The PDK used here is IHP SG13G2 with a modified .lib file: the timing, capacitance and power values were changed, while the .lef, .gds and wire RC files are unchanged. All results below are for the modified .lib, and differ from what the original PDK gives.

### src/rtl/buzzer_scheduler.sv
// Shares one buzzer pin between click, final-melody and error sounds: fixed-priority
// arbitration with preemption, then step-by-step playback of the winner's note table.
module buzzer_scheduler #(
    parameter int unsigned TICK_DIV = 1000
) (
    input  logic       clk,
    input  logic       rst,
    input  logic       req_click,
    input  logic       req_final,
    input  logic       req_error,
    input  logic       mute,
    output logic       beep,
    output logic       busy,
    output logic [1:0] active_id,
    output logic       done
);

    localparam int unsigned PW   = $clog2(TICK_DIV);
    localparam int unsigned IW   = 2;
    localparam int unsigned SW   = 4;
    localparam int unsigned PERW = 16;
    localparam int unsigned DW   = 10;
    localparam logic [IW-1:0] ID_NONE    = IW'(3);
    localparam logic [PW-1:0] PRESC_LAST = PW'(TICK_DIV - 1);

    typedef enum logic [1:0] {
        IDLE = 2'd0,
        LOAD = 2'd1,
        PLAY = 2'd2
    } state_t;

    state_t          state;
    logic [2:0]      pending;
    logic [SW-1:0]   step_idx;
    logic [PW-1:0]   presc;
    logic [DW-1:0]   dur_cnt;
    logic [DW-1:0]   cur_d;
    logic [PERW-1:0] tone_cnt;
    logic [PERW-1:0] cur_p;
    logic            phase;

    // Note tables packed as {half_period, duration_ticks}; half_period 0 is a rest.
    function automatic logic [PERW+DW-1:0] step_lookup(input logic [IW-1:0] sid,
                                                        input logic [SW-1:0] sidx);
        logic [PERW+DW-1:0] s;
        s = '0;
        case (sid)
            2'd0: s = {16'd637, 10'd30};
            2'd1: begin
                case (sidx)
                    4'd0:    s = {16'd758,  10'd210};
                    4'd1:    s = {16'd0,    10'd5};
                    4'd2:    s = {16'd758,  10'd210};
                    4'd3:    s = {16'd0,    10'd220};
                    4'd4:    s = {16'd758,  10'd210};
                    4'd5:    s = {16'd0,    10'd220};
                    4'd6:    s = {16'd955,  10'd210};
                    4'd7:    s = {16'd0,    10'd5};
                    4'd8:    s = {16'd758,  10'd357};
                    4'd9:    s = {16'd0,    10'd72};
                    4'd10:   s = {16'd637,  10'd357};
                    4'd11:   s = {16'd0,    10'd500};
                    4'd12:   s = {16'd1275, 10'd357};
                    default: s = '0;
                endcase
            end
            2'd2: begin
                case (sidx)
                    4'd1:    s = {16'd0,    10'd50};
                    default: s = {16'd1275, 10'd150};
                endcase
            end
            default: s = '0;
        endcase
        return s;
    endfunction

    function automatic logic [SW-1:0] last_step(input logic [IW-1:0] sid);
        logic [SW-1:0] l;
        case (sid)
            2'd1:    l = SW'(12);
            2'd2:    l = SW'(2);
            default: l = '0;
        endcase
        return l;
    endfunction

    // Higher rank wins; the idle id ranks lowest so any request beats it.
    function automatic logic [1:0] rank(input logic [IW-1:0] sid);
        logic [1:0] r;
        case (sid)
            2'd1:    r = 2'd3;
            2'd2:    r = 2'd2;
            2'd0:    r = 2'd1;
            default: r = 2'd0;
        endcase
        return r;
    endfunction

    logic [2:0]    req_vec_c;
    logic [2:0]    active_mask_c;
    logic [2:0]    eff_c;
    logic [IW-1:0] win_id_c;
    logic          start_c;
    logic          step_end_c;
    logic          last_end_c;
    logic          tone_wrap_c;
    logic          phase_next_c;

    always_comb begin
        req_vec_c     = {req_error, req_final, req_click};
        active_mask_c = '0;
        if (state != IDLE) begin
            active_mask_c = 3'b001 << active_id;
        end
        eff_c = pending | (req_vec_c & ~active_mask_c);

        win_id_c = IW'(0);
        if (eff_c[1]) begin
            win_id_c = IW'(1);
        end else if (eff_c[2]) begin
            win_id_c = IW'(2);
        end

        start_c     = (|eff_c) && (rank(win_id_c) > rank(active_id));
        step_end_c  = (presc == PRESC_LAST) && (dur_cnt == cur_d - DW'(1));
        last_end_c  = step_end_c && (step_idx == last_step(active_id));
        tone_wrap_c = (tone_cnt == cur_p - PERW'(1));

        // Phase holds across the load gap and preemption, clears when a step starts playing.
        phase_next_c = phase;
        if (state == IDLE) begin
            phase_next_c = 1'b0;
        end else if (start_c) begin
            phase_next_c = phase;
        end else if (state == LOAD) begin
            phase_next_c = 1'b0;
        end else if (step_end_c) begin
            phase_next_c = last_end_c ? 1'b0 : phase;
        end else if ((cur_p != '0) && tone_wrap_c) begin
            phase_next_c = ~phase;
        end
    end

    always_ff @(posedge clk) begin
        if (rst) begin
            state     <= IDLE;
            pending   <= '0;
            step_idx  <= '0;
            presc     <= '0;
            dur_cnt   <= '0;
            cur_d     <= '0;
            tone_cnt  <= '0;
            cur_p     <= '0;
            phase     <= 1'b0;
            beep      <= 1'b0;
            busy      <= 1'b0;
            active_id <= ID_NONE;
            done      <= 1'b0;
        end else begin
            done    <= 1'b0;
            pending <= eff_c;
            phase   <= phase_next_c;
            beep    <= phase_next_c & ~mute;

            if (start_c) begin
                state     <= LOAD;
                active_id <= win_id_c;
                busy      <= 1'b1;
                step_idx  <= '0;
                pending   <= eff_c & ~(3'b001 << win_id_c);
            end else begin
                case (state)
                    IDLE: state <= IDLE;
                    LOAD: begin
                        {cur_p, cur_d} <= step_lookup(active_id, step_idx);
                        presc    <= '0;
                        dur_cnt  <= '0;
                        tone_cnt <= '0;
                        state    <= PLAY;
                    end
                    PLAY: begin
                        if (last_end_c) begin
                            state     <= IDLE;
                            busy      <= 1'b0;
                            active_id <= ID_NONE;
                            done      <= 1'b1;
                            step_idx  <= '0;
                        end else if (step_end_c) begin
                            step_idx <= step_idx + SW'(1);
                            state    <= LOAD;
                        end else begin
                            if (presc == PRESC_LAST) begin
                                presc   <= '0;
                                dur_cnt <= dur_cnt + DW'(1);
                            end else begin
                                presc <= presc + PW'(1);
                            end
                            if ((cur_p == '0) || tone_wrap_c) begin
                                tone_cnt <= '0;
                            end else begin
                                tone_cnt <= tone_cnt + PERW'(1);
                            end
                        end
                    end
                    default: state <= IDLE;
                endcase
            end
        end
    end

endmodule

### config.mk
export PLATFORM = ihp-sg13g2
export DESIGN_NAME = buzzer_scheduler
export DESIGN_NICKNAME = d
export VERILOG_FILES = /design/src/rtl/buzzer_scheduler.sv
export SDC_FILE = /design/constraint.sdc
export NUM_CORES = 1
export LEC_CHECK = 0
export BUFFER_PORTS_ARGS = -buffer_cell sg13g2_buf_2
export CAP_MARGIN = 20
export CORE_MARGIN = 20
export CORE_UTILIZATION = 67
export DETAILED_ROUTE_END_ITERATION = 6
export LIB_FILES = /design/modified/sg13g2_stdcell_typ_1p20V_25C.lib
export PLACE_DENSITY = 0.87
export SETUP_SLACK_MARGIN = 0.05
export SLEW_MARGIN = 40
export SYNTH_ARGS = -nofsm -noshare
export SYNTH_HDL_FRONTEND = slang
export SYNTH_SLANG_ARGS = --single-unit
### constraint.sdc
create_clock -name clk -period 5.2 [get_ports clk]
set_input_delay 0.26 -clock clk [delete_from_list [all_inputs] [get_ports clk]]
set_output_delay 0.26 -clock clk [all_outputs]
set_load 0.05 [all_outputs]
### ihp-sg13g2_excerpts/config.mk
# From ihp-sg13g2/config.mk (excerpt)
# A value set with ?= is a default, which the design's own settings replace.
export DONT_USE_CELLS += \
sg13g2_lgcp_1 \
sg13g2_sighold \
sg13g2_slgcp_1 \
sg13g2_dfrbp_2
export IO_PLACER_V ?= Metal2
export IO_PLACER_H ?= Metal3
export CORE_MARGIN ?= 17.5
export PLACE_DENSITY ?= 0.65
export MIN_ROUTING_LAYER    ?= Metal2
export MAX_ROUTING_LAYER    ?= Metal5
### ihp-sg13g2_excerpts/tech.lef
# From ihp-sg13g2/lef/sg13g2_tech.lef (excerpt)
LAYER Metal1
  TYPE ROUTING ;
  DIRECTION HORIZONTAL ;
  PITCH 0.42 ;
  WIDTH 0.16 ;
END Metal1
LAYER Metal2
  TYPE ROUTING ;
  DIRECTION VERTICAL ;
  PITCH 0.48 ;
  WIDTH 0.20 ;
END Metal2
LAYER Metal3
  TYPE ROUTING ;
  DIRECTION HORIZONTAL ;
  PITCH 0.42 ;
  WIDTH 0.20 ;
END Metal3
LAYER Metal4
  TYPE ROUTING ;
  DIRECTION VERTICAL ;
  PITCH 0.48 ;
  WIDTH 0.20 ;
END Metal4
LAYER Metal5
  TYPE ROUTING ;
  DIRECTION HORIZONTAL ;
  PITCH 0.42 ;
  WIDTH 0.20 ;
END Metal5
# From ihp-sg13g2/lef/sg13g2_stdcell.lef (excerpt)
SITE CoreSite
  CLASS CORE ;
  SIZE 0.48 BY 3.78 ;
END CoreSite
### ihp-sg13g2_excerpts/setRC.tcl
# From ihp-sg13g2/setRC.tcl (excerpt)
# kohm/um and pF/um, for estimates until the routed wires are extracted.
set_layer_rc -layer Metal2 -resistance 2.53519E-03 -capacitance 1.69121E-04
set_layer_rc -layer Metal3 -resistance 1.54329E-03 -capacitance 1.82832E-04
set_layer_rc -layer Metal4 -resistance 6.31424E-04 -capacitance 1.66454E-04
set_layer_rc -layer Metal5 -resistance 6.84051E-04 -capacitance 8.57431E-05
set_wire_rc -signal -resistance 2.07259E-03 -capacitance 1.73072E-04
set_wire_rc -clock -resistance 2.48603E-03 -capacitance 1.44812E-04
### ihp-sg13g2_excerpts/modified/cells.lib
/* Modified .lib (not the original IHP SG13G2 values) */
/* Excerpt of the modified library that the flow read. It holds, for a selection of cell families,
   the type with the most instances after synthesis (run 1). Some cells of the worst setup path
   after layout (run 1) are included. Some of that path's arcs have their delay table, with only the
   index points near the path's slews and loads. Where several tables fit an arc's edges, the
   slowest sets its delay; tables that set no delay on this path are left out. The other tables are
   samples, cut to their first index points. Other cells, attributes and tables are omitted. */
/* /design/modified/sg13g2_stdcell_typ_1p20V_25C.lib (modified) */
library (sg13g2_stdcell_typ_1p20V_25C) {
  delay_model : table_lookup;
  capacitive_load_unit (1,pf);
  leakage_power_unit : "1pW";
  time_unit : "1ns";
  voltage_unit : "1V";
  nom_voltage : 1.2;
  power_lut_template (POWER_7x7ds1) {
    variable_1 : input_transition_time;
    variable_2 : total_output_net_capacitance;
  }
  lu_table_template (TIMING_DELAY_7x7ds1) {
    variable_1 : input_net_transition;
    variable_2 : total_output_net_capacitance;
  }
  power_lut_template (passive_POWER_7x1ds1) {
    variable_1 : input_transition_time;
  }
  cell (sg13g2_a21oi_1) {
    area : 9.072;
    cell_leakage_power : 52.6594;
    pin (Y) {
      direction : "output";
      function : "!((A1*A2)+B1)";
      max_capacitance : 0.3;
      internal_power () {
        related_pin : "B1";
        rise_power (POWER_7x7ds1) {
          index_1 ("0.0186, 0.0966, 0.174");
          index_2 ("0.001, 0.0234, 0.039");
          values ( \
            "0.00211659, 0.00253889, 0.00249994", \
            "0.00206049, 0.00230401, 0.00234934", \
            "0.00220583, 0.00223176, 0.00228792" \
          );
        }
      }
    }
    pin (A1) {
      direction : "input";
      capacitance : 0.00434004;
    }
    pin (A2) {
      direction : "input";
      capacitance : 0.00439127;
    }
    pin (B1) {
      direction : "input";
      capacitance : 0.00414474;
    }
  }
  cell (sg13g2_a221oi_1) {
    area : 14.5152;
    pin (Y) {
      direction : "output";
      function : "!((A1*A2)+(B1*B2)+C1)";
      max_capacitance : 0.3;
      timing () {
        related_pin : "A2";
        timing_sense : negative_unate;
        timing_type : combinational;
        when : "(A1 * B1 * !B2 * !C1)";
        cell_rise (TIMING_DELAY_7x7ds1) {
          index_1 ("0.0966, 0.174");
          index_2 ("0.001, 0.0234, 0.039");
          values ( \
            "0.131021, 0.307827, 0.428771", \
            "0.149116, 0.328435, 0.449573" \
          );
        }
      }
    }
    pin (A1) {
      direction : "input";
      capacitance : 0.00427183;
    }
    pin (A2) {
      direction : "input";
      capacitance : 0.00432356;
    }
    pin (B1) {
      direction : "input";
      capacitance : 0.00421132;
    }
    pin (B2) {
      direction : "input";
      capacitance : 0.00434965;
    }
    pin (C1) {
      direction : "input";
      capacitance : 0.0041125;
    }
  }
  cell (sg13g2_and3_1) {
    area : 12.7008;
    pin (X) {
      direction : "output";
      function : "(A*B*C)";
      max_capacitance : 0.3;
      timing () {
        related_pin : "B";
        timing_sense : positive_unate;
        timing_type : combinational;
        cell_rise (TIMING_DELAY_7x7ds1) {
          index_1 ("0.3294, 0.6408");
          index_2 ("0.001, 0.0234, 0.039");
          values ( \
            "0.238755, 0.34239, 0.39889", \
            "0.30063, 0.413298, 0.469988" \
          );
        }
      }
    }
    pin (A) {
      direction : "input";
      capacitance : 0.00329644;
    }
    pin (B) {
      direction : "input";
      capacitance : 0.00326873;
    }
    pin (C) {
      direction : "input";
      capacitance : 0.00327922;
    }
  }
  cell (sg13g2_and4_1) {
    area : 14.5152;
    cell_leakage_power : 133.68;
    pin (X) {
      direction : "output";
      function : "(A*B*C*D)";
      max_capacitance : 0.3;
    }
    pin (A) {
      direction : "input";
      capacitance : 0.0030807;
    }
    pin (B) {
      direction : "input";
      capacitance : 0.00324453;
    }
    pin (C) {
      direction : "input";
      capacitance : 0.00323855;
    }
    pin (D) {
      direction : "input";
      capacitance : 0.00324889;
    }
  }
  cell (sg13g2_buf_1) {
    area : 7.2576;
    cell_leakage_power : 90.4599;
    pin (X) {
      direction : "output";
      function : "A";
      max_capacitance : 0.3;
      timing () {
        related_pin : "A";
        timing_sense : positive_unate;
        timing_type : combinational;
        cell_rise (TIMING_DELAY_7x7ds1) {
          index_1 ("0.0186, 0.0966, 0.174, 0.3294");
          index_2 ("0.0234, 0.039, 0.0648");
          values ( \
            "0.151063, 0.208147, 0.302373", \
            "0.195489, 0.252666, 0.346744", \
            "0.22372, 0.280789, 0.375025", \
            "0.265542, 0.322504, 0.416314" \
          );
        }
      }
    }
    pin (A) {
      direction : "input";
      capacitance : 0.00287451;
    }
  }
  cell (sg13g2_dfrbpq_1) {
    area : 48.9888;
    cell_leakage_power : 433.939;
    pin (Q) {
      direction : "output";
      function : "IQ";
      max_capacitance : 0.3;
      timing () {
        related_pin : "CLK";
        timing_sense : non_unate;
        timing_type : rising_edge;
        cell_fall (TIMING_DELAY_7x7ds1) {
          index_1 ("0.0186, 0.0966, 0.174");
          index_2 ("0.0234, 0.039, 0.0648");
          values ( \
            "0.273945, 0.319288, 0.394125", \
            "0.323377, 0.3689, 0.443698", \
            "0.35646, 0.401933, 0.476708" \
          );
        }
      }
    }
    pin (CLK) {
      direction : "input";
      capacitance : 0.00373907;
      internal_power () {
        rise_power (passive_POWER_7x1ds1) {
          index_1 ("0.0186, 0.0966, 0.174");
          values ( \
            "0.0131457, 0.012686, 0.0127174" \
          );
        }
      }
    }
    pin (D) {
      direction : "input";
      capacitance : 0.00191649;
    }
    pin (RESET_B) {
      direction : "input";
      capacitance : 0.00686699;
    }
    ff (IQ,IQN) {
      clear : "RESET_B'";
      clocked_on : "CLK";
      next_state : "D";
    }
  }
  cell (sg13g2_inv_1) {
    area : 5.4432;
    cell_leakage_power : 30.8716;
    pin (Y) {
      direction : "output";
      function : "!(A)";
      max_capacitance : 0.3;
      timing () {
        related_pin : "A";
        timing_sense : negative_unate;
        timing_type : combinational;
        cell_rise (TIMING_DELAY_7x7ds1) {
          index_1 ("0.0186, 0.0966");
          index_2 ("0.001, 0.0234, 0.039");
          values ( \
            "0.0150122, 0.0619747, 0.09354", \
            "0.0290784, 0.0929867, 0.12581" \
          );
        }
      }
    }
    pin (A) {
      direction : "input";
      capacitance : 0.00289612;
    }
  }
  cell (sg13g2_mux2_1) {
    area : 18.144;
    cell_leakage_power : 115.779;
    pin (X) {
      direction : "output";
      function : "(!S*A0)+(S*A1)";
      max_capacitance : 0.3;
      timing () {
        related_pin : "A0";
        timing_sense : positive_unate;
        timing_type : combinational;
        cell_rise (TIMING_DELAY_7x7ds1) {
          index_1 ("0.0186, 0.0966, 0.174");
          index_2 ("0.001, 0.0234");
          values ( \
            "0.107312, 0.203237", \
            "0.155551, 0.251927", \
            "0.188377, 0.285966" \
          );
        }
      }
    }
    pin (A0) {
      direction : "input";
      capacitance : 0.00375374;
    }
    pin (A1) {
      direction : "input";
      capacitance : 0.00389422;
    }
    pin (S) {
      direction : "input";
      capacitance : 0.00681792;
    }
  }
  cell (sg13g2_nand2_1) {
    area : 7.2576;
    cell_leakage_power : 63.3716;
    pin (Y) {
      direction : "output";
      function : "!(A*B)";
      max_capacitance : 0.3;
    }
    pin (A) {
      direction : "input";
      capacitance : 0.00398258;
    }
    pin (B) {
      direction : "input";
      capacitance : 0.00410981;
    }
  }
  cell (sg13g2_nand3b_1) {
    area : 12.7008;
    pin (Y) {
      direction : "output";
      function : "!(!A_N*B*C)";
      max_capacitance : 0.3;
      timing () {
        related_pin : "C";
        timing_sense : negative_unate;
        timing_type : combinational;
        cell_fall (TIMING_DELAY_7x7ds1) {
          index_1 ("0.0186, 0.0966");
          index_2 ("0.001, 0.0234");
          values ( \
            "0.0469831, 0.153123", \
            "0.0664729, 0.177022" \
          );
        }
      }
    }
    pin (A_N) {
      direction : "input";
      capacitance : 0.00306713;
    }
    pin (B) {
      direction : "input";
      capacitance : 0.00410286;
    }
    pin (C) {
      direction : "input";
      capacitance : 0.00412598;
    }
  }
  cell (sg13g2_nor2_1) {
    area : 7.2576;
    cell_leakage_power : 39.8033;
    pin (Y) {
      direction : "output";
      function : "!(A+B)";
      max_capacitance : 0.3;
      internal_power () {
        related_pin : "B";
        rise_power (POWER_7x7ds1) {
          index_1 ("0.0186, 0.0966, 0.174");
          index_2 ("0.001, 0.0234");
          values ( \
            "0.0027482, 0.00326222", \
            "0.00264557, 0.00295059", \
            "0.00283515, 0.00292338" \
          );
        }
      }
    }
    pin (A) {
      direction : "input";
      capacitance : 0.00364882;
    }
    pin (B) {
      direction : "input";
      capacitance : 0.00350287;
    }
  }
  cell (sg13g2_nor4_2) {
    area : 21.7728;
    pin (Y) {
      direction : "output";
      function : "!(A+B+C+D)";
      max_capacitance : 0.6;
      timing () {
        related_pin : "B";
        timing_sense : negative_unate;
        timing_type : combinational;
        cell_rise (TIMING_DELAY_7x7ds1) {
          index_1 ("0.0966, 0.174");
          index_2 ("0.001, 0.0468");
          values ( \
            "0.119913, 0.371196", \
            "0.134938, 0.390519" \
          );
        }
      }
    }
    pin (A) {
      direction : "input";
      capacitance : 0.00691066;
    }
    pin (B) {
      direction : "input";
      capacitance : 0.00686059;
    }
    pin (C) {
      direction : "input";
      capacitance : 0.00680647;
    }
    pin (D) {
      direction : "input";
      capacitance : 0.00664076;
    }
  }
  cell (sg13g2_o21ai_1) {
    area : 9.072;
    cell_leakage_power : 89.9144;
    pin (Y) {
      direction : "output";
      function : "!((A1+A2)*B1)";
      max_capacitance : 0.3;
      timing () {
        related_pin : "A1";
        timing_sense : negative_unate;
        timing_type : combinational;
        cell_rise (TIMING_DELAY_7x7ds1) {
          index_1 ("0.0186, 0.0966");
          index_2 ("0.001, 0.0234");
          values ( \
            "0.0487943, 0.163248", \
            "0.0696043, 0.186903" \
          );
        }
      }
    }
    pin (A1) {
      direction : "input";
      capacitance : 0.0034727;
    }
    pin (A2) {
      direction : "input";
      capacitance : 0.00344082;
    }
    pin (B1) {
      direction : "input";
      capacitance : 0.00330592;
    }
  }
  cell (sg13g2_or3_1) {
    area : 12.7008;
    cell_leakage_power : 89.0038;
    pin (X) {
      direction : "output";
      function : "(A+B+C)";
      max_capacitance : 0.3;
      timing () {
        related_pin : "B";
        timing_sense : positive_unate;
        timing_type : combinational;
        cell_rise (TIMING_DELAY_7x7ds1) {
          index_1 ("0.0966, 0.174, 0.3294");
          index_2 ("0.001, 0.0234");
          values ( \
            "0.0927774, 0.154727", \
            "0.116404, 0.179531", \
            "0.150748, 0.216022" \
          );
        }
      }
    }
    pin (A) {
      direction : "input";
      capacitance : 0.00295742;
    }
    pin (B) {
      direction : "input";
      capacitance : 0.0028815;
    }
    pin (C) {
      direction : "input";
      capacitance : 0.00273951;
    }
  }
  cell (sg13g2_tiehi) {
    area : 7.2576;
    cell_leakage_power : 37.743;
    pin (L_HI) {
      direction : "output";
      function : "1";
    }
  }
  cell (sg13g2_xnor2_1) {
    area : 14.5152;
    cell_leakage_power : 95.4358;
    pin (Y) {
      direction : "output";
      function : "!(A^B)";
      max_capacitance : 0.3;
      timing () {
        related_pin : "A";
        timing_sense : non_unate;
        timing_type : combinational;
        cell_rise (TIMING_DELAY_7x7ds1) {
          index_1 ("0.0186, 0.0966");
          index_2 ("0.001, 0.0234, 0.039");
          values ( \
            "0.0718029, 0.246068, 0.364778", \
            "0.108158, 0.28853, 0.40772" \
          );
        }
      }
    }
    pin (A) {
      direction : "input";
      capacitance : 0.00713967;
    }
    pin (B) {
      direction : "input";
      capacitance : 0.00646215;
    }
  }
}
The following results are with the modified .lib, not the original.
Word-level counts from Yosys, hierarchy flattened
Memory sizes are Yosys's and may differ from the RTL's. A register that Yosys moved wholly into a read port is not among the register bits.
Index checks and enable logic that the tools add are counted.
- add/subtract/negate cells: 6
- magnitude comparators: 1
- eq/ne operators: 16
- shift-type cells: 2
- multiplexer cells: 42
- bitwise gates (word level): 10
- reduce and logical (&&, ||, !) cells: 23
- operators with widths (cell ; number):
    $pmux 26 s3 ; 1
    $mux 10 ; 6
    $mux 16 ; 3
    $pmux 10 s2 ; 2
    $pmux 16 s2 ; 1
    $mux 21 ; 1
    $add 10x1->10 const B ; 2
    $add 16x1->16 const B ; 1
    $eq 16x16->1 ; 1
    $logic_not 16->1 ; 1
    $mux 4 ; 4
    $reduce_bool 16->1 ; 1
    $sub 16x1->16 const B ; 1
    $mux 2 ; 7
    $pmux 2 s3 ; 2
    $mux 1 ; 11
    $eq 10x10->1 ; 1
    $eq 10x10->1 const B ; 1
    $reduce_bool 2->1 ; 5
    $sub 10x1->10 const B ; 1
    $pmux 4 s2 ; 1
    $and 3x3->3 ; 2
    $eq 2x1->1 const B ; 3
    $eq 2x2->1 const B ; 3
    22 further kinds ; 38
- bits in registers: 77
- ROM bits: 320
- output and inout bits: 5
- memories kept: 1
- memories (memory ; depth ; bits a word ; rd ports ; clocked after memory_dff ; wr ports ; RTL line ; source):
    (no name shown) ; 16 ; 20 ; 1 ; 1 ; 0 ; 50 ; case (sidx)

Longest topological paths before layout
Gate-level depths: netlist (run 1).
- word-level depth: 14
- mapped depth: 13
- depth with buffers taken out: 9

Least setup slack after synthesis (run 1)
OpenSTA, ideal clock, no wires.
- path kind: reg-to-reg
- from: reg cur_d[0]
- to: reg presc[9]
- data arrival time: 2106 ps
- slack: 2928 ps
- cell stages (with the launch flop): 11
- buffers on the path: 2
- path through: dfrbpq_1 -> nor4_2 -> and3_1 -> nand3b_1 -> a221oi_1 -> buf_8 -> a21oi_1 -> o21ai_1 -> buf_8 -> or3_1 -> mux2_1
- longest elaborated chain between the ends: 6
- elaborated cells on any way between the ends: 7
- classes of those cells: add/sub: 1; eq/ne: 3; reduce/logical: 3
- RTL lines (element ; RTL line ; source):
    from (decl) ; 37 ; logic [DW-1:0] cur_d;
    from (signal assigned) ; 176 ; {cur_p, cur_d} <= step_lookup(active_id, step_idx);
    $sub 10x1->10 * ; 126 ; step_end_c = (presc == PRESC_LAST) && (dur_cnt == cur_d - DW'(1));
    $eq 10x10->1 * ; 126 ;
    $logic_and 1x1->1 * ; 126 ;
    $logic_and 1x1->1 ; 127 ; last_end_c = step_end_c && (step_idx == last_step(active_id));
    $ne 2x2->1 (no line) ; n/a ;
    $reduce_and 4->1 (no line) * ; n/a ;
    to (signal assigned) ; 197 ; presc <= presc + PW'(1);
    to (decl) ; 35 ; logic [PW-1:0] presc;
Mark *: on every way between the ends. The rest lies on a longest branch, timed or not.
A chain may end at the register's enable or synchronous reset.

Worst setup path after layout (run 1)
- from: reg cur_d[1]
- to: reg dur_cnt[9]
- longest elaborated chain between the ends: 6
- elaborated cells on any way between the ends: 7
- classes of those cells: add/sub: 1; eq/ne: 3; reduce/logical: 3
- RTL lines (element ; RTL line ; source):
    $sub 10x1->10 * ; 126 ;
    $eq 10x10->1 * ; 126 ;
    $logic_and 1x1->1 * ; 126 ;
    $logic_and 1x1->1 ; 127 ;
    $ne 2x2->1 (no line) ; n/a ;
    $reduce_and 5->1 (no line) * ; n/a ;
    to (signal assigned) ; 195 ; dur_cnt <= dur_cnt + DW'(1);
    to (decl) ; 36 ; logic [DW-1:0] dur_cnt;
Marks and branches as above.

The excerpt's cells in the synthesized netlist (run 1)
- cells by type (cell ; number ; total area (um^2)):
    dfrbpq_1 ; 83 ; 4066.1
    nor2_1 ; 65 ; 471.7
    a21oi_1 ; 63 ; 571.5
    o21ai_1 ; 49 ; 444.5
    buf_1 ; 32 ; 232.2
    inv_1 ; 31 ; 168.7
    nand2_1 ; 30 ; 217.7
    xnor2_1 ; 16 ; 232.2
    a221oi_1 ; 15 ; 217.7
    or3_1 ; 14 ; 177.8
    and4_1 ; 9 ; 130.6
    and3_1 ; 8 ; 101.6
    nand3b_1 ; 7 ; 88.9
    mux2_1 ; 5 ; 90.7
    nor4_2 ; 1 ; 21.8
    tiehi ; 1 ; 7.3
    other types (18) ; 184 ; 1984.7
    total ; 613 ; 9225.9

Cell delays on the worst setup path of the routed design (run 1)
Loads are pin plus wire capacitance. Wire resistance can move a delay away from a plain table lookup.
- path kind: reg-to-reg
- launch clock arrival: 0.5066 ns
- arcs (cell ; timing arc ; transitions ; input wire delay (ns) ; slew at the input (ns) ; load capacitance (pF) ; cell delay (ns) ; output arrival (ns)):
    dfrbpq_1 ; CLK->Q ; rise->fall ; 0.0000 ; 0.0540 ; 0.0314 ; 0.3195 ; 0.8261
    nor4_2 ; B->Y ; fall->rise ; 0.0003 ; 0.1331 ; 0.0388 ; 0.3360 ; 1.1624
    and3_1 ; B->X ; rise->rise ; 0.0002 ; 0.3393 ; 0.0050 ; 0.2591 ; 1.4217
    nand3b_1 ; C->Y ; rise->fall ; 0.0000 ; 0.0585 ; 0.0151 ; 0.1251 ; 1.5468
    a221oi_1 ; A2->Y ; fall->rise ; 0.0001 ; 0.1278 ; 0.0173 ; 0.2678 ; 1.8147
    buf_1 ; A->X ; rise->rise ; 0.0001 ; 0.2414 ; 0.0392 ; 0.2993 ; 2.1141
    buf_1 ; A->X ; rise->rise ; 0.0006 ; 0.2168 ; 0.0276 ; 0.2503 ; 2.3650
    a21o_1 ; A1->X ; rise->rise ; 0.0002 ; 0.1560 ; 0.0126 ; 0.1524 ; 2.5176
    a21o_1 ; A2->X ; rise->rise ; 0.0001 ; 0.0577 ; 0.0159 ; 0.1304 ; 2.6482
    buf_1 ; A->X ; rise->rise ; 0.0002 ; 0.0692 ; 0.0386 ; 0.2353 ; 2.8837
    or3_1 ; B->X ; rise->rise ; 0.0001 ; 0.2128 ; 0.0100 ; 0.1505 ; 3.0343
    a21oi_1 ; A2->Y ; rise->fall ; 0.0002 ; 0.0499 ; 0.0055 ; 0.0658 ; 3.1004
- data arrival time: 3.1005 ns
- required time: 5.5538 ns
- slack: 2.4534 ns

The following results are with the modified .lib, not the original.
==> results.yml, run 1 <==
synth:
  synth_comb_area_leader: "simple AND/OR/NAND/NOR gates"
  synth-xor-area-share: 0.03933
  synth_cells: 613
  synth_mux_area_frac: 0.01200
  synthFlopType: "dfrbpq_1"
  ys_seq_elements: 83
  synth_area_um2: 9226
  synth_compound_area_frac: 0.1597
  ys_seq_area_frac: 0.4407
  synth.distinct_cells: 34
  syn_area_per_cell_um2: 15.05
  yosys_warnings: 1
  yosys.area_share.simple: 0.2836
timing:
  finalCritPeriodShare: 0.5282
  setup_viol: 0
  worstMarginPinSlew_ns: 0.5696
  finalHoldViolCount: 0
  setup-tns-final_ns: 0
  relSlewSlack: 0.7728
  clock_skew_ns: 0.008365
  fmax_ghz: 0.3641
  slew_violations: 0
  period_needed_ns: 2.747
  rsz0062_at_grt: "false"
  drv_fanout: 1
cells_and_area:
  nFillCells: 576
  multiInputGateArea_um2: 4563
  area_growth_pct: 11.70
  drive_gt1_frac: 0.06036
  fin_area_um2: 10310
  seq_area_um2: 4066
  antennaDiodeCount: 0
  fin_nets: 724
pwr:
  power_frac_clock: 0.307
  internal_power_mw: 1.450
  seqPwrFrac: 0.581
  p_comb_frac: 0.112
  ir_drop_mv: 2.322
  switching_share: 0.1995
  p_leak_nw: 162.2
  p_switching_mw: 0.3613
  powerDensity_nw_per_um2: 175.7
  finalPower_mw: 1.811
die:
  die_h_um: 157.3
  start_util: 0.6947
  die-area_um2: 24760
  taps: 0
  coreArea_um2: 13280
  ios: 11
  num_rows: 30
  die_w_um: 157.3
outcome:
  outcome: "complete, but fails checks"
  violations: "max-fanout violations"
place:
  io_buffers: 10
  placed_area_um2: 9731
  gp_congestion: 0.4706
  dpl.hpwl_um: 13010
routing:
  wirelength_um: 17020
  drt-initial-drc-count: 390
  drtAntennaViolNets: 0
  wl_per_cell_um: 23.35
  highest_layer: "Metal5"
  routed_via_density: 6.527
  wl_metal2_um: 8544
  num_vias: 4758
  route.detailed.drc: 0
  metal3_length_um: 7084
  dr.pass1.iters: 5
  metal4_length_um: 1389
worst_setup_path:
  critPathArrivalTime_ns: 3.10
  cp.required_ns: 5.55
  r2r-start: "cur_d[1]$_SDFFE_PP0P_"
  crit_path_end_kind: "flop"
  cp-start-kind: "flop"
  r2r_slack_ns: 2.45
  r2r-end: "dur_cnt[9]$_SDFFE_PP0P_"
  reg2reg_depth: 11
  path_max_fanout: 8
  crit_type: "flop to flop"
clock_network:
  postCtsSetupBuffers: 0
  cts_tree: "built"
  cts-root-buf: "buf_4"
  cts.path.max_buffers: 2
  path_clk_slew_ns: 0.06
  insertion_delay_ns: 0.51
  cts_resized: 0
  cts_buffers: 17
  htree_levels: 4
  clkSinkCount: 83
grt:
  grt_pass1_vias: 4461
  grt_pass1_wl_um: 27630
  gr-total-overflow: 0
  grt_max_degree: 17
  antenna_found_initial: 0
  track_usage: 0.09744
worst_hold_path:
  min-delay-start: "req_error"
  min_to: "pending[2]$_SDFF_PP0_"
  min_path_cells: 3
  hp-class: "primary input to flop"
job:
  cap_violations: 0
## Yosys cell counts (5+ instances only)
cell      number  share of area
nand4_1       17          0.020
nor2b_1       15          0.015
inv_1         31          0.018
a221oi_1      15          0.024
nor4_1        14          0.017
or4_1          9          0.014
a22oi_1        8         0.0094
nor3_1        29          0.029
mux2_1         5         0.0098
nand2b_1      21          0.021
dfrbpq_1      83           0.44
nor2_1        65          0.051
nand2_1       30          0.024
and4_1         9          0.014
or2_1          9         0.0088
o21ai_1       49          0.048
xor2_1         9          0.014
a21o_1        12          0.017
buf_8          5          0.013
and3_1         8          0.011
or3_1         14          0.019
a21oi_1       63          0.062
xnor2_1       16          0.025
nand3_1       19          0.019
buf_1         32          0.025
and2_1         8         0.0079
nand3b_1       7         0.0096
## cells by family after synthesis
family,after synthesis
xor+xnor,25
compound gates,147
buf+inv,74
other cells,1
mux,6
flops,83
simple gates,277
## worst max-delay path: stages (launching register included)
cell,delay (ns)
dfrbpq_1,0.32
nor4_2,0.34
and3_1,0.26
nand3b_1,0.13
a221oi_1,0.27
buf_1,0.30
buf_1,0.25
a21o_1,0.15
a21o_1,0.13
buf_1,0.24
or3_1,0.15
a21oi_1,0.07
## layout by cell type (no fill, tap or decap)
cell           synthesis  layout
a21o_1                12      12
a21oi_1               63      63
a221oi_1              15      15
a22oi_1                8       8
and2_1                 8       8
and3_1                 8       8
and4_1                 9       9
buf_1                 32      33
buf_2                  3      23
buf_4                  3       1
buf_8                  5      16
dfrbpq_1              83      83
dlygate4sd3_1          0       4
inv_1                 31      31
mux2_1                 5       5
mux2_2                 1       1
nand2_1               30      30
nand2_2                1       1
nand2b_1              21      21
nand3_1               19      19
nand3b_1               7       7
nand4_1               17      17
nor2_1                65      65
nor2_2                 1       1
nor2b_1               15      15
nor3_1                29      29
nor4_1                14      14
nor4_2                 1       1
o21ai_1               49      49
or2_1                  9       9
or3_1                 14      14
or4_1                  9       9
tiehi                  1      83
xnor2_1               16      16
xor2_1                 9       9
## how the worst max path moves through the flow
| stage | startpoint | end | slack [ns] | cells past startpoint |
|---|---|---|---|---|
| 6_report | cur_d[1]$_SDFFE_PP0P_ | dur_cnt[9]$_SDFFE_PP0P_ | 2.45 | 11 |
| 5_1_grt | cur_d[1]$_SDFFE_PP0P_ | presc[5]$_SDFFE_PP0P_ | 2.21 | 11 |
| 4_1_cts | cur_d[1]$_SDFFE_PP0P_ | dur_cnt[9]$_SDFFE_PP0P_ | 2.48 | 11 |
| 3_5_place_dp | cur_d[1]$_SDFFE_PP0P_ | dur_cnt[9]$_SDFFE_PP0P_ | 2.51 | 11 |
| 3_3_place_gp | cur_d[0]$_SDFFE_PP0P_ | presc[5]$_SDFFE_PP0P_ | 2.61 | 11 |
| 2_1_floorplan | cur_d[0]$_SDFFE_PP0P_ | presc[9]$_SDFFE_PP0P_ | 2.93 | 10 |
## stage by stage
step / hold slack (ns) / utilization / setup slack (ns) / std cells
2_1_floorplan: 0.3188 / - / 2.928 / 695
3_3_place_gp: 0.3234 / 0.7327 / 2.612 / 695
3_5_place_dp: 0.3335 / 0.7327 / 2.509 / 695
4_1_cts: 0.03735 / 0.7760 / 2.485 / 729
5_1_grt: 0.05461 / 0.7760 / 2.208 / 729
6_report: 0.06689 / 0.7760 / 2.453 / 729
## power by group through the flow
stage	Combinational, mW	Clock, mW	Sequential (mW)
finish	0.204	0.556	1.05
global route	0.222	0.587	1.05
CTS	0.200	0.561	1.05
detailed placement	0.195	0	1.07
global placement	0.191	0	1.07
floorplan	0.152	0	1.07
## final cells by class
type,count,area share
clock buffer,30,0.04947
timing repair buffer,47,0.03838
inverter,31,0.01637
tie,83,0.05845
sequential,83,0.3945
multi-input combinational,455,0.4428
## repair_timing
| item | CTS | global route |
|---|---|---|
| endpoints found under the setup margin | 0 | 0 |
| hold buffers | 4 | 0 |
| hold endpoints to repair | 4 | 0 |
## metal layers
layer	vias up	GRT usage
Metal5	-	0
Metal4	2	0.004873
Metal3	249	0.1409
Metal2	2144	0.2585
Metal1	2363	-
No activity file was read; power rests on OpenSTA's default activity.
==> inputs of run 2 (changes only) <==
--- a/config.mk
+++ b/config.mk
@@ -8,10 +8,10 @@
 export BUFFER_PORTS_ARGS = -buffer_cell sg13g2_buf_2
 export CAP_MARGIN = 20
 export CORE_MARGIN = 20
-export CORE_UTILIZATION = 67
+export CORE_UTILIZATION = 56
 export DETAILED_ROUTE_END_ITERATION = 6
 export LIB_FILES = /design/modified/sg13g2_stdcell_typ_1p20V_25C.lib
-export PLACE_DENSITY = 0.87
+export PLACE_DENSITY = 0.78
 export SETUP_SLACK_MARGIN = 0.05
 export SLEW_MARGIN = 40
 export SYNTH_ARGS = -nofsm -noshare
==> constraint.sdc (replaced) <==
create_clock -name clk -period 2.3 [get_ports clk]
set_input_delay 0.115 -clock clk [delete_from_list [all_inputs] [get_ports clk]]
set_output_delay 0.115 -clock clk [all_outputs]
set_load 0.05 [all_outputs]
The following results are with the modified .lib, not the original.
==> run 2 against run 1 <==
  * The flow still finishes with violations (max-fanout violations)
  * First-iteration DRC count is 7.7% lower
  * Via count rose by 5.3%
  * Register-to-register slack got worse by 2.4 ns
  * Largest cell class unchanged
  * Largest power group unchanged
==> results.yml, run 2 (same netlist as run 1, synthesis figures left out) <==
cells_and_area:
  final_common_cell: "tiehi"
  nFillCells: 744
  utilization: 0.6984
  area_growth_pct: 21.02
  seq_area_um2: 4079
  fin_nets: 789
  final_cell_mix: "83 x tiehi, 76 x dfrbpq_1, 68 x buf_1, 61 x nor2_1, 56 x a21oi_1"
  multiInputGateArea_um2: 4681
  drive_gt1_frac: 0.1259
  antennaDiodeCount: 0
grt:
  track_usage: 0.08496
  grt_pass1_vias: 4710
  grt_max_degree: 17
  gr-total-overflow: 0
  grt_pass1_wl_um: 28430
  antenna_found_initial: 0
outcome:
  outcome: "complete, but fails checks"
  violations: "max-fanout violations"
routing:
  wirelength_um: 18530
  wl_per_cell_um: 23.34
  drt-initial-drc-count: 360
  num_vias: 5010
  route.detailed.drc: 0
  routed_via_density: 6.310
  drtAntennaViolNets: 0
  dr.pass1.iters: 5
clock_network:
  cts_tree: "built"
  htree_levels: 4
  cts.path.max_buffers: 2
  cts_buffers: 17
  clkSinkCount: 83
  cts-root-buf: "buf_4"
  path_clk_slew_ns: 0.05
  insertion_delay_ns: 0.51
worst_setup_path:
  path_cells: "buf_8, xor2_1, mux2_1, buf_1, and4_1, a21oi_1, nor3_1, and2_2, buf_8, and4_1, a21o_1"
  crit_cells: 11
  max_stage_delay_ns: 0.27
  reg2reg_depth: 11
  critPathArrivalTime_ns: 2.62
  cp-start-kind: "flop"
  critPathSlowestCell: "dfrbpq_2"
  path_max_fanout: 8
  crit_type: "flop to flop"
  cp.required_ns: 2.66
  crit_path_end_kind: "flop"
  crit_family: "simple AND/OR/NAND/NOR gates"
  path_buf_inv: 3
timing:
  drv_fanout: 1
  finalHoldViolCount: 0
  fmax_ghz: 0.4433
  rsz0062_at_grt: "true"
  slew_violations: 0
  finalCritPeriodShare: 0.9807
  period_needed_ns: 2.256
  worstMarginPinSlew_ns: 0.4479
  clock_skew_ns: 0.01275
  setup-tns-final_ns: 0
  setup_ws_ns: 0.04444
  setup_viol: 0
  relSlewSlack: 0.8214
worst_hold_path:
  min_path_cells: 3
  hp-class: "primary input to flop"
die:
  coreArea_um2: 15990
  start_util: 0.5771
  taps: 0
  die_w_um: 168.4
  num_rows: 33
  die-area_um2: 28340
  ios: 11
  die_h_um: 168.4
place:
  io_buffers: 10
  pre_cts_slack_ns: -0.1005
  gp_congestion: 0.5186
  dpl.hpwl_um: 13380
pwr:
  p_leak_nw: 247.8
  ir_drop_mv: 5.588
  powerDensity_nw_per_um2: 374.1
job:
  cap_violations: 0
## run 2: cell count changes in the layout (fill, tap and decap cells not counted), moves of 4 or more
| cell | previous run | this run |
|---|---|---|
| dfrbpq_2 | 0 | 7 |
| dfrbpq_1 | 83 | 76 |
| a21oi_2 | 0 | 7 |
| nor2_1 | 65 | 61 |
| a21oi_1 | 63 | 56 |
| nor2_2 | 1 | 5 |
| buf_8 | 16 | 28 |
| buf_2 | 23 | 37 |
| buf_1 | 33 | 68 |
## run 2: report_power, final
| group | internal, mW | total (mW) | switching [mW] |
|---|---|---|---|
| logic | 0.207 | 0.539 | 0.332 |
| registers | 2.35 | 2.38 | 0.0348 |
| clock network | 0.781 | 1.26 | 0.478 |
## run 2: routing by layer
metal	global-route usage	part of all wire	vias to the layer above	routed length, um
Metal1	-	-	2504	-
Metal2	0.2189	0.53	2252	9867
Metal3	0.1255	0.39	250	7305
Metal4	0.007738	0.072	4	1343
Metal5	0	0.00065	-	12
## run 2: area by class of cell
type,instances,share of cell area
clock buffers,30,0.04566
inverters,31,0.01527
multi-input cells,455,0.4192
flip-flops and latches,83,0.3653
tie cells,83,0.05395
repair buffers,112,0.1006
## run 2: path summary, 6_finish.rpt
check	start	slack [ns]	endpoint
hold / removal	mute	0.25	beep$_SDFF_PP0_
setup / recovery	cur_d[1]$_SDFFE_PP0P_	0.04	flop
hold reg to reg	flop	0.36	cur_p[8]$_SDFFE_PP0P_
setup reg to reg	cur_d[1]$_SDFFE_PP0P_	0.04	flop
## run 2: timing repair
action,CTS,global route
pin swaps,3,38
resized for setup,7,53
endpoints found under the setup margin,32,48
hold buffers,7,0
setup buffers,6,33
endpoints found under the hold margin,7,0
## run 2: through the flow
stage / total power [mW] / hold slack (ns) / area, um^2 / instances
2_1_floorplan: 2.759 / 0.1870 / 9821 / 695
3_3_place_gp: 2.868 / 0.2790 / 9954 / 720
3_5_place_dp: 2.882 / 0.2843 / 9954 / 720
4_1_cts: 4.134 / 0.2469 / 10650 / 763
5_1_grt: 4.291 / 0.2366 / 11170 / 794
6_report: 4.177 / 0.2534 / 11170 / 794
## run 2: worst min-delay path, stage by stage
cell,delay (ns)
dlygate4sd3_1,0.45
buf_2,0.11
nor4_1,0.04
==> inputs of run 3 (changes only) <==
--- a/config.mk
+++ b/config.mk
@@ -7,11 +7,13 @@
 export LEC_CHECK = 0
 export BUFFER_PORTS_ARGS = -buffer_cell sg13g2_buf_2
 export CAP_MARGIN = 20
+export CELL_PAD_IN_SITES_DETAIL_PLACEMENT = 1
+export CELL_PAD_IN_SITES_GLOBAL_PLACEMENT = 2
 export CORE_MARGIN = 20
-export CORE_UTILIZATION = 56
+export CORE_UTILIZATION = 38
 export DETAILED_ROUTE_END_ITERATION = 6
 export LIB_FILES = /design/modified/sg13g2_stdcell_typ_1p20V_25C.lib
-export PLACE_DENSITY = 0.78
+export PLACE_DENSITY_LB_ADDON = 0.1
 export SETUP_SLACK_MARGIN = 0.05
 export SLEW_MARGIN = 40
 export SYNTH_ARGS = -nofsm -noshare
The following results are with the modified .lib, not the original.
==> run 3 against run 2 <==
  * The flow finishes with violations (max-fanout violations, negative setup slack)
  * Power rose by 18%
  * Cell count increased by 0.88%
  * Register-to-register slack lost 0.17 ns
  * Clock skew decreased by 0.0075 ns
  * Flip-flop and latch count is the same
  * Core utilization is 21 points lower
  * Wire length rose by 14%
  * Global-route usage fell by 1.1 points
  * Die area up 35%
  * Clock power increased by 61%
  * Worst hold slack improved by 0.048 ns
  * Largest power group unchanged
==> results.yml, run 3 (same netlist as run 1, synthesis figures left out) <==
outcome:
  outcome: "complete, but fails checks"
  violations: "max-fanout violations, negative setup slack"
cells_and_area:
  utilization: 0.4846
  multiInputGateArea_um2: 4625
  final_common_cell: "tiehi"
  nFillCells: 1683
  seq_area_um2: 4072
  area_growth_pct: 23.52
  drive_gt1_frac: 0.09863
  fin_nets: 796
  antennaDiodeCount: 0
  final_cell_mix: "83 x tiehi, 82 x buf_1, 80 x dfrbpq_1, 64 x nor2_1, 59 x a21oi_1"
routing:
  dr.pass1.iters: 4
  route.detailed.drc: 0
  routed_via_density: 5.996
  wirelength_um: 21120
  drt-initial-drc-count: 242
  wl_per_cell_um: 26.37
  num_vias: 4803
  drtAntennaViolNets: 0
worst_setup_path:
  reg2reg_depth: 19
  crit_family: "buffers and inverters"
  r2r_slack_ns: -0.12
  crit_cells: 19
  cp-start-kind: "flop"
  critPathSlowestCell: "dfrbpq_2"
  path_buf_inv: 17
  crit_start: "cur_d[1]$_SDFFE_PP0P_"
  cp_common_cell: "buf_1"
  r2r-start: "cur_d[1]$_SDFFE_PP0P_"
  path_cells: "buf_2, buf_1, buf_1, buf_1, buf_1, buf_1, buf_1, buf_1, buf_1, buf_1, buf_1, buf_1, buf_1, buf_1, buf_1, buf_1, buf_1, nand2_1, a21oi_1"
  path_max_fanout: 4
  crit_type: "flop to flop"
  critPathCapture: "cur_d[1]$_SDFFE_PP0P_"
  crit_path_end_kind: "flop"
  max_stage_delay_ns: 0.28
  critPathArrivalTime_ns: 2.72
  r2r-end: "cur_d[1]$_SDFFE_PP0P_"
  cp.required_ns: 2.59
grt:
  grt_pass1_vias: 4959
  grt_max_degree: 17
  grt_pass1_wl_um: 32540
  gr-total-overflow: 0
  use_metal4: 0
  track_usage: 0.07352
  gr-usage-metal3: 0.1171
  busiest_layer: "Metal2"
  grt_util_metal2: 0.1846
  antenna_found_initial: 0
timing:
  rsz0062_at_grt: "true"
  clock_skew_ns: 0.005261
  worstMarginPinSlew_ns: 0.4158
  setup_ws_ns: -0.1227
  slew_violations: 0
  relSlewSlack: 0.8342
  finalHoldViolCount: 0
  period_needed_ns: 2.423
  finalCritPeriodShare: 1.053
  drv_fanout: 1
  fmax_ghz: 0.4128
  setup_viol: 1
pwr:
  powerDensity_nw_per_um2: 434.1
  switching_share: 0.1985
  power_frac_clock: 0.410
  p_comb_frac: 0.108
  ir_drop_mv: 12.27
  p_leak_nw: 488.9
  internal_power_mw: 3.965
  seqPwrFrac: 0.482
  p_switching_mw: 0.9820
die:
  coreArea_um2: 23510
  die_h_um: 195.8
  taps: 0
  die-area_um2: 38350
  die_w_um: 195.8
  num_rows: 40
  start_util: 0.3924
  ios: 11
place:
  gp_congestion: 0.4613
  dpl.hpwl_um: 15910
  io_buffers: 10
  pre_cts_slack_ns: -0.1869
clock_network:
  path_clk_slew_ns: 0.05
  htree_levels: 4
  cts_tree: "built"
  insertion_delay_ns: 0.46
  clkSinkCount: 83
  cts-root-buf: "buf_8"
  cts.path.max_buffers: 2
  cts_buffers: 17
job:
  cap_violations: 0
worst_hold_path:
  hp-class: "primary input to flop"
## run 3: cell count changes in the layout (fill, tap and decap cells not counted), moves of 3 or more
cell	change
dfrbpq_1	+4
buf_16	+16
dfrbpq_2	-4
buf_8	-22
nor2_2	-3
buf_1	+14
a21oi_1	+3
nor2_1	+3
a21oi_2	-3
## run 3: metrics by stage
step	total power, mW	hold slack, ns	setup TNS (ns)	std cells	instance area, um^2
2_1_floorplan	2.759	0.1870	0	695	9821
3_3_place_gp	2.897	0.2741	-0.4026	736	10080
3_5_place_dp	2.910	0.2756	-4.557	736	10080
4_1_cts	4.956	0.2534	0	777	11090
5_1_grt	5.107	0.2648	-1.454	801	11400
6_report	4.948	0.3010	-0.1227	801	11400
## run 3: worst reg2reg max path: cells and delay by family, from the launching register on
kind                   cells  stage delay, ns
buffers and inverters     17            1.89
flip-flops                 1            0.28
AO/OA/AOI/OAI              1            0.06
AND/OR/NAND/NOR            1            0.05
## run 3: area by class of cell
cell class                 instances  share of cell area
clock buffer                      30             0.07610
inverter                          31             0.01481
multi-input combinational        455              0.4058
sequential                        83              0.3573
tie                               83             0.05286
timing repair buffer             119             0.09314
## run 3: per-layer routing
metal   vias up  routed length (um)  share of wire
Metal1     2523                   -              -
Metal2     2201               11380           0.54
Metal3       77                8982           0.43
Metal4        2                 719          0.034
Metal5        -                  43         0.0020
## run 3: what timing repair did
item / CTS / global route
setup endpoints to repair: 48 / 51
resized for setup: 5 / 25
endpoints found under the hold margin: 6 / 0
setup buffers: 6 / 24
pin swaps: 4 / 16
hold buffers: 5 / 0
## run 3: power groups by stage
| stage | logic, mW | clock network, mW | registers, mW |
|---|---|---|---|
| after global placement | 0.483 | 0 | 2.41 |
| after detailed placement | 0.495 | 0 | 2.42 |
| after global routing | 0.590 | 2.13 | 2.39 |
| after floorplan | 0.343 | 0 | 2.42 |
| after CTS | 0.508 | 2.07 | 2.38 |
| final | 0.534 | 2.03 | 2.39 |
## run 3: worst min-delay path by stage
stage,startpoint,to,slack (ns),cells after the start
after floorplan,mute,beep$_SDFF_PP0_,0.19,1
after global placement,mute,beep$_SDFF_PP0_,0.27,2
after detailed placement,mute,beep$_SDFF_PP0_,0.28,2
after CTS,mute,beep$_SDFF_PP0_,0.25,3
after global routing,mute,beep$_SDFF_PP0_,0.26,3
final,mute,beep$_SDFF_PP0_,0.30,3
